**src/rtl/seq_mul_pkg.sv**
```systemverilog
// Shared types and elaboration helpers for the radix-2^K sequential multiplier.
// Operand widths up to 32 bits are supported by the magnitude helper.
package seq_mul_pkg;

  typedef enum logic [1:0] {
    IDLE = 2'd0,
    CALC = 2'd1,
    DONE = 2'd2
  } state_e;

  function automatic int nstep(input int width, input int k);
    return width / k;
  endfunction

  function automatic bit params_ok(input int width, input int k, input int early_term);
    return (width >= 2) && (width <= 32) &&
           ((k == 1) || (k == 2) || (k == 4)) && ((width % k) == 0) &&
           ((early_term == 0) || (early_term == 1));
  endfunction

  // Magnitude of a width-bit operand held in the low bits of v; upper bits come back zero.
  function automatic logic [31:0] abs_val(input logic [31:0] v, input int width,
                                          input logic is_sgn);
    logic [31:0] mask;
    mask = (width >= 32) ? 32'hFFFF_FFFF : ((32'd1 << width) - 32'd1);
    if (is_sgn && v[width-1]) return (~v + 32'd1) & mask;
    return v & mask;
  endfunction

endpackage

```
**src/rtl/seq_mul_dp.sv**
```systemverilog
// Datapath of the radix-2^K multiplier: operand magnitudes, accumulator, digit counter
// and the final sign correction of acc + current partial product.
module seq_mul_dp
  import seq_mul_pkg::*;
#(
  parameter int WIDTH      = 8,
  parameter int K          = 2,
  parameter int EARLY_TERM = 1
) (
  input  logic                 clk,
  input  logic                 rst_n,
  input  logic                 load_i,
  input  logic                 step_i,
  input  logic                 finish_i,
  input  logic [WIDTH-1:0]     a_i,
  input  logic [WIDTH-1:0]     b_i,
  input  logic                 is_signed_i,
  output logic                 last_o,
  output logic [2*WIDTH-1:0]   result_o
);

  localparam int NSTEP = nstep(WIDTH, K);
  localparam int PW    = 2 * WIDTH;
  localparam int CW    = (NSTEP > 1) ? $clog2(NSTEP) : 1;

  logic [PW-1:0]    as_q, as_d, acc_q, acc_d;
  logic [WIDTH-1:0] bs_q, bs_d;
  logic [CW-1:0]    cnt_q, cnt_d;
  logic             neg_q, neg_d;
  logic [PW-1:0]    pp, sum;

  assign pp       = as_q * PW'(bs_q[K-1:0]);
  assign sum      = acc_q + pp;
  assign result_o = neg_q ? (PW'(0) - sum) : sum;
  assign last_o   = (cnt_q == CW'(NSTEP - 1)) ||
                    ((EARLY_TERM != 0) && ((bs_q >> K) == '0));

  // NOTE: every variable gets its hold value first so no path through this block infers a latch.
  always_comb begin
    as_d  = as_q;
    bs_d  = bs_q;
    acc_d = acc_q;
    cnt_d = cnt_q;
    neg_d = neg_q;
    if (load_i) begin
      neg_d = is_signed_i & (a_i[WIDTH-1] ^ b_i[WIDTH-1]);
      as_d  = PW'(abs_val(32'(a_i), WIDTH, is_signed_i));
      bs_d  = WIDTH'(abs_val(32'(b_i), WIDTH, is_signed_i));
      acc_d = '0;
      cnt_d = '0;
    end else if (step_i && !finish_i) begin
      // The final digit is folded into the result combinationally, so the registers freeze there.
      acc_d = sum;
      as_d  = as_q << K;
      bs_d  = bs_q >> K;
      cnt_d = cnt_q + CW'(1);
    end
  end

  // NOTE: state registers use non-blocking assignments and are all cleared by the async reset.
  always_ff @(posedge clk or negedge rst_n) begin
    if (!rst_n) begin
      as_q  <= '0;
      bs_q  <= '0;
      acc_q <= '0;
      cnt_q <= '0;
      neg_q <= 1'b0;
    end else begin
      as_q  <= as_d;
      bs_q  <= bs_d;
      acc_q <= acc_d;
      cnt_q <= cnt_d;
      neg_q <= neg_d;
    end
  end

endmodule

```
**src/rtl/seq_mul_radix.sv**
```systemverilog
// Sequential radix-2^K shift-add multiplier with valid/ready handshakes on both sides.
// Holds the IDLE/CALC/DONE controller and the registered ready, o_valid and P outputs.
module seq_mul_radix
  import seq_mul_pkg::*;
#(
  parameter int WIDTH      = 8,
  parameter int K          = 2,
  parameter int EARLY_TERM = 1
) (
  input  logic                 clk,
  input  logic                 rst_n,
  input  logic [WIDTH-1:0]     A,
  input  logic [WIDTH-1:0]     B,
  input  logic                 is_signed,
  input  logic                 i_valid,
  output logic                 ready,
  output logic                 o_valid,
  input  logic                 o_ready,
  output logic [2*WIDTH-1:0]   P
);

  if (!params_ok(WIDTH, K, EARLY_TERM)) begin : g_bad_params
    $error("seq_mul_radix: illegal parameters WIDTH=%0d K=%0d EARLY_TERM=%0d",
           WIDTH, K, EARLY_TERM);
  end

  state_e             state_q, state_d;
  logic               ready_q, o_valid_q;
  logic [2*WIDTH-1:0] p_q;
  logic               load, step, finish, last;
  logic [2*WIDTH-1:0] result;

  seq_mul_dp #(
    .WIDTH      (WIDTH),
    .K          (K),
    .EARLY_TERM (EARLY_TERM)
  ) u_dp (
    .clk         (clk),
    .rst_n       (rst_n),
    .load_i      (load),
    .step_i      (step),
    .finish_i    (finish),
    .a_i         (A),
    .b_i         (B),
    .is_signed_i (is_signed),
    .last_o      (last),
    .result_o    (result)
  );

  always_comb begin
    state_d = state_q;
    load    = 1'b0;
    step    = 1'b0;
    finish  = 1'b0;
    case (state_q)
      IDLE: begin
        if (i_valid) begin
          load    = 1'b1;
          state_d = CALC;
        end
      end
      CALC: begin
        step = 1'b1;
        if (last) begin
          finish  = 1'b1;
          state_d = DONE;
        end
      end
      DONE: begin
        if (o_ready) state_d = IDLE;
      end
      default: state_d = IDLE;
    endcase
  end

  // ready/o_valid are registered copies of the next state so they never glitch.
  always_ff @(posedge clk or negedge rst_n) begin
    if (!rst_n) begin
      state_q   <= IDLE;
      ready_q   <= 1'b1;
      o_valid_q <= 1'b0;
      p_q       <= '0;
    end else begin
      state_q   <= state_d;
      ready_q   <= (state_d == IDLE);
      o_valid_q <= (state_d == DONE);
      if (finish) p_q <= result;
    end
  end

  assign ready   = ready_q;
  assign o_valid = o_valid_q;
  assign P       = p_q;

endmodule

```
**config.mk**
```make
export PLATFORM = asap7
export DESIGN_NAME = seq_mul_radix
export DESIGN_NICKNAME = d
export VERILOG_FILES = /design/src/rtl/seq_mul_pkg.sv /design/src/rtl/seq_mul_dp.sv /design/src/rtl/seq_mul_radix.sv
export SDC_FILE = /design/constraint.sdc
export NUM_CORES = 1
export LEC_CHECK = 0
export BUFFER_PORTS_ARGS = -buffer_cell BUFx2_ASAP7_75t_R
export CAP_MARGIN = 25
export CORE_MARGIN = 1
export CORE_UTILIZATION = 60
export CORNER = WC
export CTS_CLUSTER_SIZE = 25
export DETAILED_ROUTE_END_ITERATION = 12
export GPL_TIMING_DRIVEN = 0
export PLACE_DENSITY = 0.81
export RECOVER_POWER = 50
export SYNTH_ARGS = -nofsm -noshare
export SYNTH_HDL_FRONTEND = slang
export SYNTH_SLANG_ARGS = --single-unit
```
**constraint.sdc**
```tcl
# times in ps, capacitances in fF
create_clock -name clk -period 910 [get_ports clk]
set_input_delay 91 -clock clk [delete_from_list [all_inputs] [get_ports clk]]
set_output_delay 91 -clock clk [all_outputs]
set_load 1 [all_outputs]
```
==> results by group, run 1 <==
Run status
  • Outcome: completed

Timing
  • Final Hold Slack: 19.9 ps
  • Setup Skew: 6.58 ps
  • # setup viols final: 0
  • Period utilization: 96.4%
  • Fmax: around 1.1 GHz
  • Final Max Tran Viols: 0
  • Hold Violations, Final: 0
  • RSZ-0062 raised after global routing: false
  • Fin crit period: 877 ps
  • Worst-Margin Slew: 230 ps
  • Max transition margin: 28.1%

Critical path
  • Crit path required time: slightly below 1000 ps
  • CP Capture Type: register
  • Setup CP Type: reg -> reg
  • Setup crit start kind: register
  • Arr. time, crit path: 941 ps
  • Maximum fanout along the worst path: 19

Layout
  • Reg area: 23.5 um^2
  • Layout cell share with drive strength beyond 1: between 30 and 40%
  • Multi-input logic area: 47.4 um^2
  • Utilization after layout: a little over two thirds
  • Layout area overhead: 13.4%
  • Ant. Diodes: 0
  • Post-Layout Cell Count: 781
  • Fillers: 695
  • Post-layout net count: 728

Logic synthesis
  • Mapped Cells: 576
  • Post-synthesis register bit count: 62
  • Count of cell types in the netlist: 41
  • Top cells by area, synth: DFFASRHQNx1 31%, XOR2x2 5.9%, AO21x1 5.5%, OA211x2 4.9%, NAND2x1 4.7%
  • Post-synthesis cell area: 76.7 um^2
  • Area share of fa/ha/maj cells after synthesis: 4.31%
  • Main combinational cell family by area after synthesis: compound AO/OA/AOI/OAI gates
  • Post-synthesis simple-gate area fraction: 22.7%
  • Top-count cell post-synth: DFFASRHQNx1
  • Area leader, netlist: DFFASRHQNx1
  • Prevailing post-synth register cell: DFFASRHQNx1
  • Seq/Total Area, Yosys: about 31%
  • Share of the synthesized area in the top cell type: between 30% and 40%
  • Yosys warnings: 1
  • XOR/XNOR share of the synthesized area: 10.5%
  • Mean Syn Cell Area: 0.133 um^2
  • Post-synthesis compound-gate area fraction: 24.2%
  • Ys async rst share: 100%
  • Top cells by count, synth: 62 x DFFASRHQNx1, 61 x INVx1, 48 x AO21x1, 41 x NAND2x1, 35 x BUFx2

Detailed routing
  • Remaining antenna violation count after routing: 0
  • Vias/cell: 6.99
  • DRT Pass-1 Iters: 4
  • Vias: roughly 5.5k
  • DRC: 0
  • WL per Instance: 1.82 um
  • Number of DRC markers in iteration 0: about 110
  • Final WL: ~1400 um

Clock network
  • CTS clk-pin slew, worst paths: 34 ps
  • Later-pin clock latency in the skew report: 91 ps
  • CTS H-Tree Depth: 3
  • CTS buffer count: 9
  • CTS tree: built
  • Clock sinks: 62
  • CTS Buffer Depth: 2
  • Root buffer cell: BUFx4

Die
  • Die area: about 180 um^2
  • Initial core utilization: approximately three fifths
  • Die Height: about 13 um
  • Row cnt: 41
  • IO Count: 39
  • Chip Width: between 10 and 15 um
  • Core footprint: about 120 um^2

Placed design
  • PortBufs: 38
  • Routability cong.: 0.554
  • Post-Place Cells: 759
  • Dpl hpwl: 1160 um

Global routing
  • Grt total ovfl: 0
  • Number of global-route vias before repair: between 5k and 6k
  • Total global-route track usage: 10.1%
  • Pin count of the biggest net entering global routing: 31
  • First-pass GRT wire length: between 2000 and 2500 um

Hold path
  • Hold crit path type: in -> async

Job
  • Max-Cap Viols: 0
==> cells by family after synthesis <==
logic type      count (synthesis)
flops                          62
compound gates                160
fa+ha+maj                      18
other cells                     1
xor+xnor                       50
buf+inv                       101
simple gates                  184
==> state kept, by name, indices dropped and copies added, names as in the netlist <==
name	count
P	16
o_valid	1
ready	1
state_q	1
u_dp.acc_q	16
u_dp.as_q	16
u_dp.bs_q	8
u_dp.cnt_q	2
u_dp.neg_q	1
==> critical path: stages (launching register included) <==
cell and delay (ps):
DFFASRHQNx1 124, BUFx4f 67, OR2x2 51, FAx1 143, XOR2x2 77, OA21x2 35, AO21x1 42, OA22x2 40
XOR2x2 49, AOI221x1 52, AO31x2 72, OA211x2 54, OA31x2 38
==> final timing paths <==
check,start,endpoint,slack [ps],cells after the start
hold / removal,rst_n,P[12],20,2
setup reg to reg,u_dp.bs_q[0],P[15],33,12
hold reg to reg,u_dp.acc_q[9],u_dp.acc_q[9],90,1
max in group asynchronous,rst_n,ready,716,3
setup / recovery,u_dp.bs_q[0],P[15],33,12
min in group clk,o_ready,o_valid,29,3
==> repair_timing <==
item | 4_1_cts | 5_1_grt
pin swaps | 3 | 2
endpoints found under the setup margin | 9 | 6
resized for setup | 0 | 1
setup buffers | 6 | 1
endpoints found under the hold margin | 9 | 0
hold buffers | 1 | 0
==> area by class of cell <==
| cell class | instances | area share, % |
|---|---|---|
| well taps | 82 | 2.75 |
| repair buffers | 48 | 4.07 |
| clock inverters | 4 | 0.368 |
| tie cells | 62 | 3.12 |
| plain buffers | 38 | 3.47 |
| clock buffers | 12 | 1.73 |
| inverters | 61 | 3.06 |
| multi-input cells | 412 | 54.4 |
| flip-flops and latches | 62 | 27.0 |
==> layer usage <==
layer / vias to the layer above / track usage [%] / routed length (um)
M2: 3077 / 22.5 / 511
M4: 16 / 2.80 / 147
M5: 0 / 1.95 / 17
M1: 2097 / - / -
M7: - / 0 / 0
M6: 0 / 0 / 0
M3: 270 / 22.0 / 745
==> placed cells by master (no fill, tap or decap), types with 20 or more instances in the layout <==
| cell | instances |
|---|---|
| AND2x2 | 25 |
| OAI21x1 | 22 |
| NAND2x1 | 41 |
| OA211x2 | 32 |
| BUFx2 | 78 |
| XNOR2x2 | 20 |
| XOR2x2 | 28 |
| OR3x1 | 26 |
| INVx1 | 61 |
| AO21x1 | 48 |
| NOR2x1 | 30 |
| TIEHIx1 | 62 |
| DFFASRHQNx1 | 62 |
| AND3x1 | 25 |
==> through the flow <==
step / area [um^2] / setup slack (ps) / TNS [ps]
after floorplan: 79.4 / 38.4 / 0
after global placement: 84.6 / -48.6 / -202
after detailed placement: 85.2 / -69.4 / -358
after CTS: 87.4 / 12.5 / 0
after global routing: 87.1 / 2.86 / 0
final: 87.1 / 33.0 / 0
Power of run 1 is not shown: default switching activity piles up to over one toggle a cycle in this logic, so the estimate is an artifact.
==> run 2: changes to the inputs <==
- CORE_UTILIZATION: 60 -> 62
- PLACE_DENSITY: 0.81 -> 0.83
==> results by group, run 2 (same netlist as run 1, synthesis figures left out) <==
Run status
  • Outcome: completed

Clock network
  • Later-pin clock latency in the skew report: 92 ps (about the same)
  • Root buffer cell: BUFx4
  • CTS tree: built
  • CTS Buffer Depth: 2 (unchanged)
  • Clock sinks: 62 (unchanged)
  • CTS clk-pin slew, worst paths: 33 ps (about the same)
  • CTS buffer count: 9 (unchanged)
  • CTS H-Tree Depth: 3 (unchanged)

Detailed routing
  • Remaining antenna violation count after routing: 0 (unchanged)
  • DRT Pass-1 Iters: 4 (unchanged)
  • Wl on M2: 513 um (+0.39%)
  • DRC: 0 (unchanged)
  • Routed length on M3: 731 um (-1.9%)
  • WL per Instance: 1.82 um (about the same)
  • Vias/cell: 7.03 (+0.59%)
  • M4 routed WL: 151 um (+2.7%)
  • Number of DRC markers in iteration 0: 157 (+40%)
  • Final WL: 1420 um (-0.35%)
  • Vias: 5478 (+0.33%)

Layout
  • Most frequent cells in the layout: 80 x BUFx2, 62 x DFFASRHQNx1, 62 x TIEHIx1
  • Post-layout net count: 728 (unchanged)
  • Post-Layout Cell Count: 779 (-0.26%)
  • Commonest non-fill, non-tap cell in the layout: BUFx2
  • Reg area: 23.5 um^2 (unchanged)
  • Ant. Diodes: 0 (unchanged)
  • Layout area overhead: 12.9%
  • Layout cell share with drive strength beyond 1: 37.3% (unchanged)
  • Fillers: 649 (-6.6%)
  • Multi-input logic area: 47.4 um^2 (unchanged)

Critical path
  • Setup crit end: P[15]
  • Crit path cell chain: BUFx4f > OR2x2 > FAx1 > XOR2x2 > AND3x1 > AO21x1 > AO21x1 > AOI21x1 > XOR2x2 > AND5x2 > OA211x2 > OA31x2
  • Arr. time, crit path: 943 ps (about the same)
  • R2R Setup Slk: 29 ps (-4 ps)
  • Worst path bufs/invs: 1 (unchanged)
  • R2R Path Start: u_dp.bs_q[0]
  • CP Capture Type: register
  • Delay-heaviest family, CP: compound AO/OA/AOI/OAI gates
  • R2R Path End: P[15]
  • CP max-delay cell: FAx1
  • Worst path max stage delay: 142 ps (about the same)
  • Setup crit start kind: register
  • Worst setup path start: u_dp.bs_q[0]
  • Setup CP Type: reg -> reg
  • Worst R2R Path Depth: 12 (unchanged)
  • WP depth: 12 (unchanged)
  • Maximum fanout along the worst path: 19 (unchanged)
  • Crit path required time: 971 ps (-3 ps)

Die
  • Die Height: 13.1 um (-1.4%)
  • Die area: 172 um^2 (-2.7%)
  • Initial core utilization: 64.2% (+2.5 points)
  • IO Count: 39 (unchanged)
  • Chip Width: 13.1 um (-1.4%)
  • Row cnt: 40 (-2.4%)
  • Core footprint: 120 um^2 (-3.8%)

Global routing
  • First-pass GRT wire length: 2360 um (+0.51%)
  • GR Util M2: 23.6% (+1.1 points)
  • GRT M4 Usage: 2.96% (+0.16 points)
  • Total global-route track usage: 10.3% (+0.19 points)
  • Pin count of the biggest net entering global routing: 31 (unchanged)
  • Layer with the highest usage: M2
  • Number of global-route vias before repair: 5051 (-0.53%)
  • M3 usage: 21.4% (-0.55 points)
  • Grt total ovfl: 0 (unchanged)

Timing
  • Fin crit period: 881 ps (+4.19 ps)
  • Final Max Tran Viols: 0 (unchanged)
  • # setup viols final: 0 (unchanged)
  • RSZ-0062 raised after global routing: false
  • Worst-Margin Slew: 227 ps (-3.30 ps)
  • Hold Violations, Final: 0 (unchanged)
  • Fmax: 1.13 GHz (-0.48%)
  • Max transition margin: 29.1% (+1.0 points)
  • Setup Skew: 7.00 ps (+0.428 ps)
  • Period utilization: 96.8% (+0.46 points)
  • Final TNS setup: 0 ps (unchanged)

Job
  • Max-Cap Viols: 0 (unchanged)

Placed design
  • PortBufs: 38 (unchanged)
  • Post-Place Cells: 757 (-0.26%)
  • Dpl hpwl: 1140 um (-1.2%)
  • Routability cong.: 0.563 (+1.6%)

Hold path
  • Hold crit path type: in -> async
[run 2: changes by cell type in the layout (fill, tap and decap cells not counted)]
cell    previous run  this run
BUFx2             78        80
BUFx8              1         0
BUFx10             2         0
INVx6              0         1
INVx4              0         1
INVx5              1         0
[run 2: layout make-up]
type                            count  area share [%]
Multi-Input combinational cell    412            54.7
Sequential cell                    62            27.1
Inverter                           61            3.08
Tap cell                           80            2.69
Clock buffer                       11            1.23
Timing Repair Buffer               48            4.09
Tie cell                           62            3.13
Buffer                             38            3.48
Clock inverter                      5           0.488
[run 2: stage by stage]
step	setup WS, ps	cell area (um^2)	utilization, %	hold WS (ps)
2_1_floorplan	38.4	79.4	-	48.2
4_1_cts	12.5	87.1	72.8	8.03
3_5_place_dp	-60.7	85.2	71.2	86.6
6_report	28.8	86.7	72.5	11.7
5_1_grt	5.92	86.7	72.5	8.39
3_3_place_gp	-48.5	84.5	70.7	84.2
[run 2: repair_timing]
| item | in CTS | in global routing |
|---|---|---|
| pin swaps | 3 | 2 |
| hold endpoints to repair | 4 | 0 |
| resized for setup | 0 | 1 |
| hold buffers | 1 | 0 |
| setup buffers | 6 | 1 |
| endpoints found under the setup margin | 9 | 6 |
[run 2: metal layers]
metal	vias up	share of wire, %
M7	-	0
M6	0	0
M5	0	1.3
M4	22	11
M3	331	52
M2	3029	36
M1	2096	-
[run 2: worst min path at each step]
stage / from / endpoint / slack, ps / depth (start not counted)
global placement: u_dp.acc_q[9] / u_dp.acc_q[9] / 84 / 1
finish: rst_n / P[10] / 12 / 2
global route: rst_n / P[13] / 8 / 2
floorplan: rst_n / ready / 48 / 0
detailed placement: u_dp.acc_q[9] / u_dp.acc_q[9] / 87 / 1
CTS: rst_n / P[10] / 8 / 2
Power of run 2 is left out for the same reason.
==> run 3: changes to the inputs <==
- SYNTH_HIERARCHICAL: not set -> 1
- SYNTH_MINIMUM_KEEP_SIZE: not set -> 0
==> results by group, run 3 <==
Global routing
  • Number of global-route vias before repair: 5432 (+7.5%)
  • First-pass GRT wire length: 2510 um (+6.1%)
  • Total global-route track usage: 10.7% (+0.40 points)
  • Pin count of the biggest net entering global routing: 29 (-6.5%)
  • Grt total ovfl: 0 (unchanged)

Logic synthesis
  • Main combinational cell family by area after synthesis: compound AO/OA/AOI/OAI gates
  • Post-synthesis cell area: 80.2 um^2 (+4.4%)
  • Top cells by count, synth: 68 x INVx1, 62 x DFFASRHQNx1, 54 x BUFx2, 52 x AO21x1, 44 x OA211x2
  • Post-synthesis simple-gate area fraction: 21.6% (-1.1 points)
  • Ys async rst share: 100% (unchanged)
  • Count of cell types in the netlist: 43 (+4.9%)
  • Mapped Cells: 620 (+7.6%)
  • Area share of fa/ha/maj cells after synthesis: 4.13% (-0.18 points)
  • Top-count cell post-synth: INVx1
  • Prevailing post-synth register cell: DFFASRHQNx1
  • Share of the synthesized area in the top cell type: 29.3% (-1.3 points)
  • Area leader, netlist: DFFASRHQNx1
  • Post-synthesis compound-gate area fraction: 24.7% (+0.48 points)
  • XOR/XNOR share of the synthesized area: 10.5% (about the same)
  • Seq/Total Area, Yosys: 29.3% (-1.3 points)
  • Top cells by area, synth: DFFASRHQNx1 29%, OA211x2 6.4%, AO21x1 5.7%, XOR2x2 5.2%, BUFx2 4.9%
  • Mean Syn Cell Area: 0.129 um^2 (-3.0%)
  • Post-synthesis register bit count: 62 (unchanged)
  • Yosys warnings: 33 (+32)

Timing
  • Final Max Tran Viols: 0 (unchanged)
  • Fmax: 1.13 GHz (-0.25%)
  • Worst-Margin Slew: 218 ps (-8.53 ps)
  • Max transition margin: 31.8% (+2.7 points)
  • Period utilization: 97.1% (+0.24 points)
  • Setup Skew: 5.77 ps (-1.24 ps)
  • RSZ-0062 raised after global routing: false
  • # setup viols final: 0 (unchanged)
  • Fin crit period: 883 ps (+2.19 ps)
  • Hold Violations, Final: 0 (unchanged)
  • Final TNS setup: 0 ps (unchanged)

Detailed routing
  • Routed length on M3: 806 um (+10%)
  • Wl on M2: 556 um (+8.4%)
  • Vias/cell: 6.98 (-0.74%)
  • DRT Pass-1 Iters: 3 (-1)
  • Final WL: 1530 um (+8.1%)
  • Vias: 5863 (+7.0%)
  • WL per Instance: 1.82 um (+0.27%)
  • Number of DRC markers in iteration 0: 131 (-17%)
  • M4 routed WL: 155 um (+2.6%)
  • DRC: 0 (unchanged)
  • Remaining antenna violation count after routing: 0 (unchanged)

Clock network
  • CTS clk-pin slew, worst paths: 33 ps (about the same)
  • CTS tree: built
  • Root buffer cell: BUFx4
  • CTS Buffer Depth: 2 (unchanged)
  • Clock sinks: 62 (unchanged)
  • CTS buffer count: 9 (unchanged)
  • CTS H-Tree Depth: 3 (unchanged)
  • Later-pin clock latency in the skew report: 90 ps (-2 ps)

Placed design
  • Dpl hpwl: 1230 um (+7.2%)
  • Routability cong.: 0.579 (+2.9%)
  • PortBufs: 38 (unchanged)

Layout
  • Ant. Diodes: 0 (unchanged)
  • Commonest non-fill, non-tap cell in the layout: BUFx2
  • Fillers: 649 (unchanged)
  • Layout cell share with drive strength beyond 1: 41.6% (+4.2 points)
  • Post-layout net count: 787 (+8.1%)
  • Most frequent cells in the layout: 109 x BUFx2, 68 x INVx1, 62 x DFFASRHQNx1, 62 x TIEHIx1, 52 x AO21x1
  • Layout area overhead: 14.7%

Critical path
  • CP Capture Type: register
  • Setup CP Type: reg -> reg
  • Setup crit start kind: register
  • Crit path required time: 973 ps (+2 ps)
  • Arr. time, crit path: 947 ps (+4 ps)
  • Worst setup path start: u_dp/bs_q[0]
  • Maximum fanout along the worst path: 10 (-9)
  • R2R Path Start: u_dp/bs_q[0]

Die
  • Row cnt: 41 (+2.5%)
  • Initial core utilization: 63.9% (-0.34 points)
  • Chip Width: 13.4 um (+1.9%)
  • Die area: 179 um^2 (+3.8%)
  • Die Height: 13.4 um (+1.9%)
  • IO Count: 39 (unchanged)
  • Core footprint: 126 um^2 (+5.0%)

Run status
  • Outcome: completed

Hold path
  • Hold crit path type: in -> async

Job
  • Max-Cap Viols: 0 (unchanged)
-- run 3: final cells by class --
class                           instances  area (um^2)  area share (%)
Tie cell                               62         2.71            2.95
Multi-Input combinational cell        427         48.8            53.1
Clock inverter                          1       0.0875          0.0951
Sequential cell                        62         23.5            25.6
Buffer                                 59         4.87            5.29
Timing Repair Buffer                   62         4.59            4.99
Inverter                               70         3.12            3.39
Tap cell                               82         2.39            2.60
Clock buffer                           15         1.85            2.01
-- run 3: kinds of logic after synthesis --
| group | count (synthesis) |
|---|---|
| fa+ha+maj | 18 |
| simple gates | 184 |
| compound gates | 173 |
| buf+inv | 129 |
| other cells | 2 |
| xor+xnor | 52 |
| flops | 62 |
-- run 3: worst paths after layout --
check                                  to  slack (ps)  cells past startpoint
max                                 P[13]          27                     17
min                        u_dp/acc_q[12]          24                      2
max reg2reg                         P[13]          27                     17
min reg2reg                          P[5]         103                      2
max in group asynchronous           ready         682                      3
min in group clk                    ready          28                      3
-- run 3: worst max-delay path, cell delays in order, from the launching register on --
cell and delay (ps):
DFFASRHQNx1 111, BUFx6f 41, BUFx4f 40, NOR2x1 29, FAx1 82, BUFx3 44
XNOR2x2 67, AND2x2 40, AND2x2 36, AO221x1 45, AO21x1 38, BUFx6f 32
XNOR2x1 40, AND5x1 69, AO21x2 37, XOR2x1 30, AND4x1 47, AO21x2 25
-- run 3: through the flow --
step / instance area, um^2 / hold slack (ps) / std cells / setup WS [ps] / utilization (%)
after floorplan: 83.0 / 48.2 / 680 / 1.75 / -
after global placement: 88.2 / 102 / 800 / -56.5 / 70.2
after detailed placement: 88.8 / 98.3 / 802 / -71.9 / 70.7
after CTS: 91.7 / 18.1 / 830 / 1.30 / 73.0
after global routing: 92.0 / 19.6 / 840 / 2.33 / 73.3
final: 92.0 / 23.6 / 840 / 26.6 / 73.3
-- run 3: metal layers --
layer / vias to the layer above / share of wire, % / GRT usage (%)
M3: 347 / 53 / 23.3
M1: 2268 / - / -
M6: 0 / 0 / 0
M7: - / 0 / 0
M2: 3237 / 36 / 24.5
M4: 11 / 10 / 2.30
M5: 0 / 0.78 / 1.89
-- run 3: repair_timing --
item,in CTS,in global routing
hold buffers,1,0
gates resized for setup,0,1
pin swaps,5,4
setup buffers,11,10
hold endpoints to repair,10,0
setup endpoints to repair,9,5
Power of run 3 is left out for the same reason.
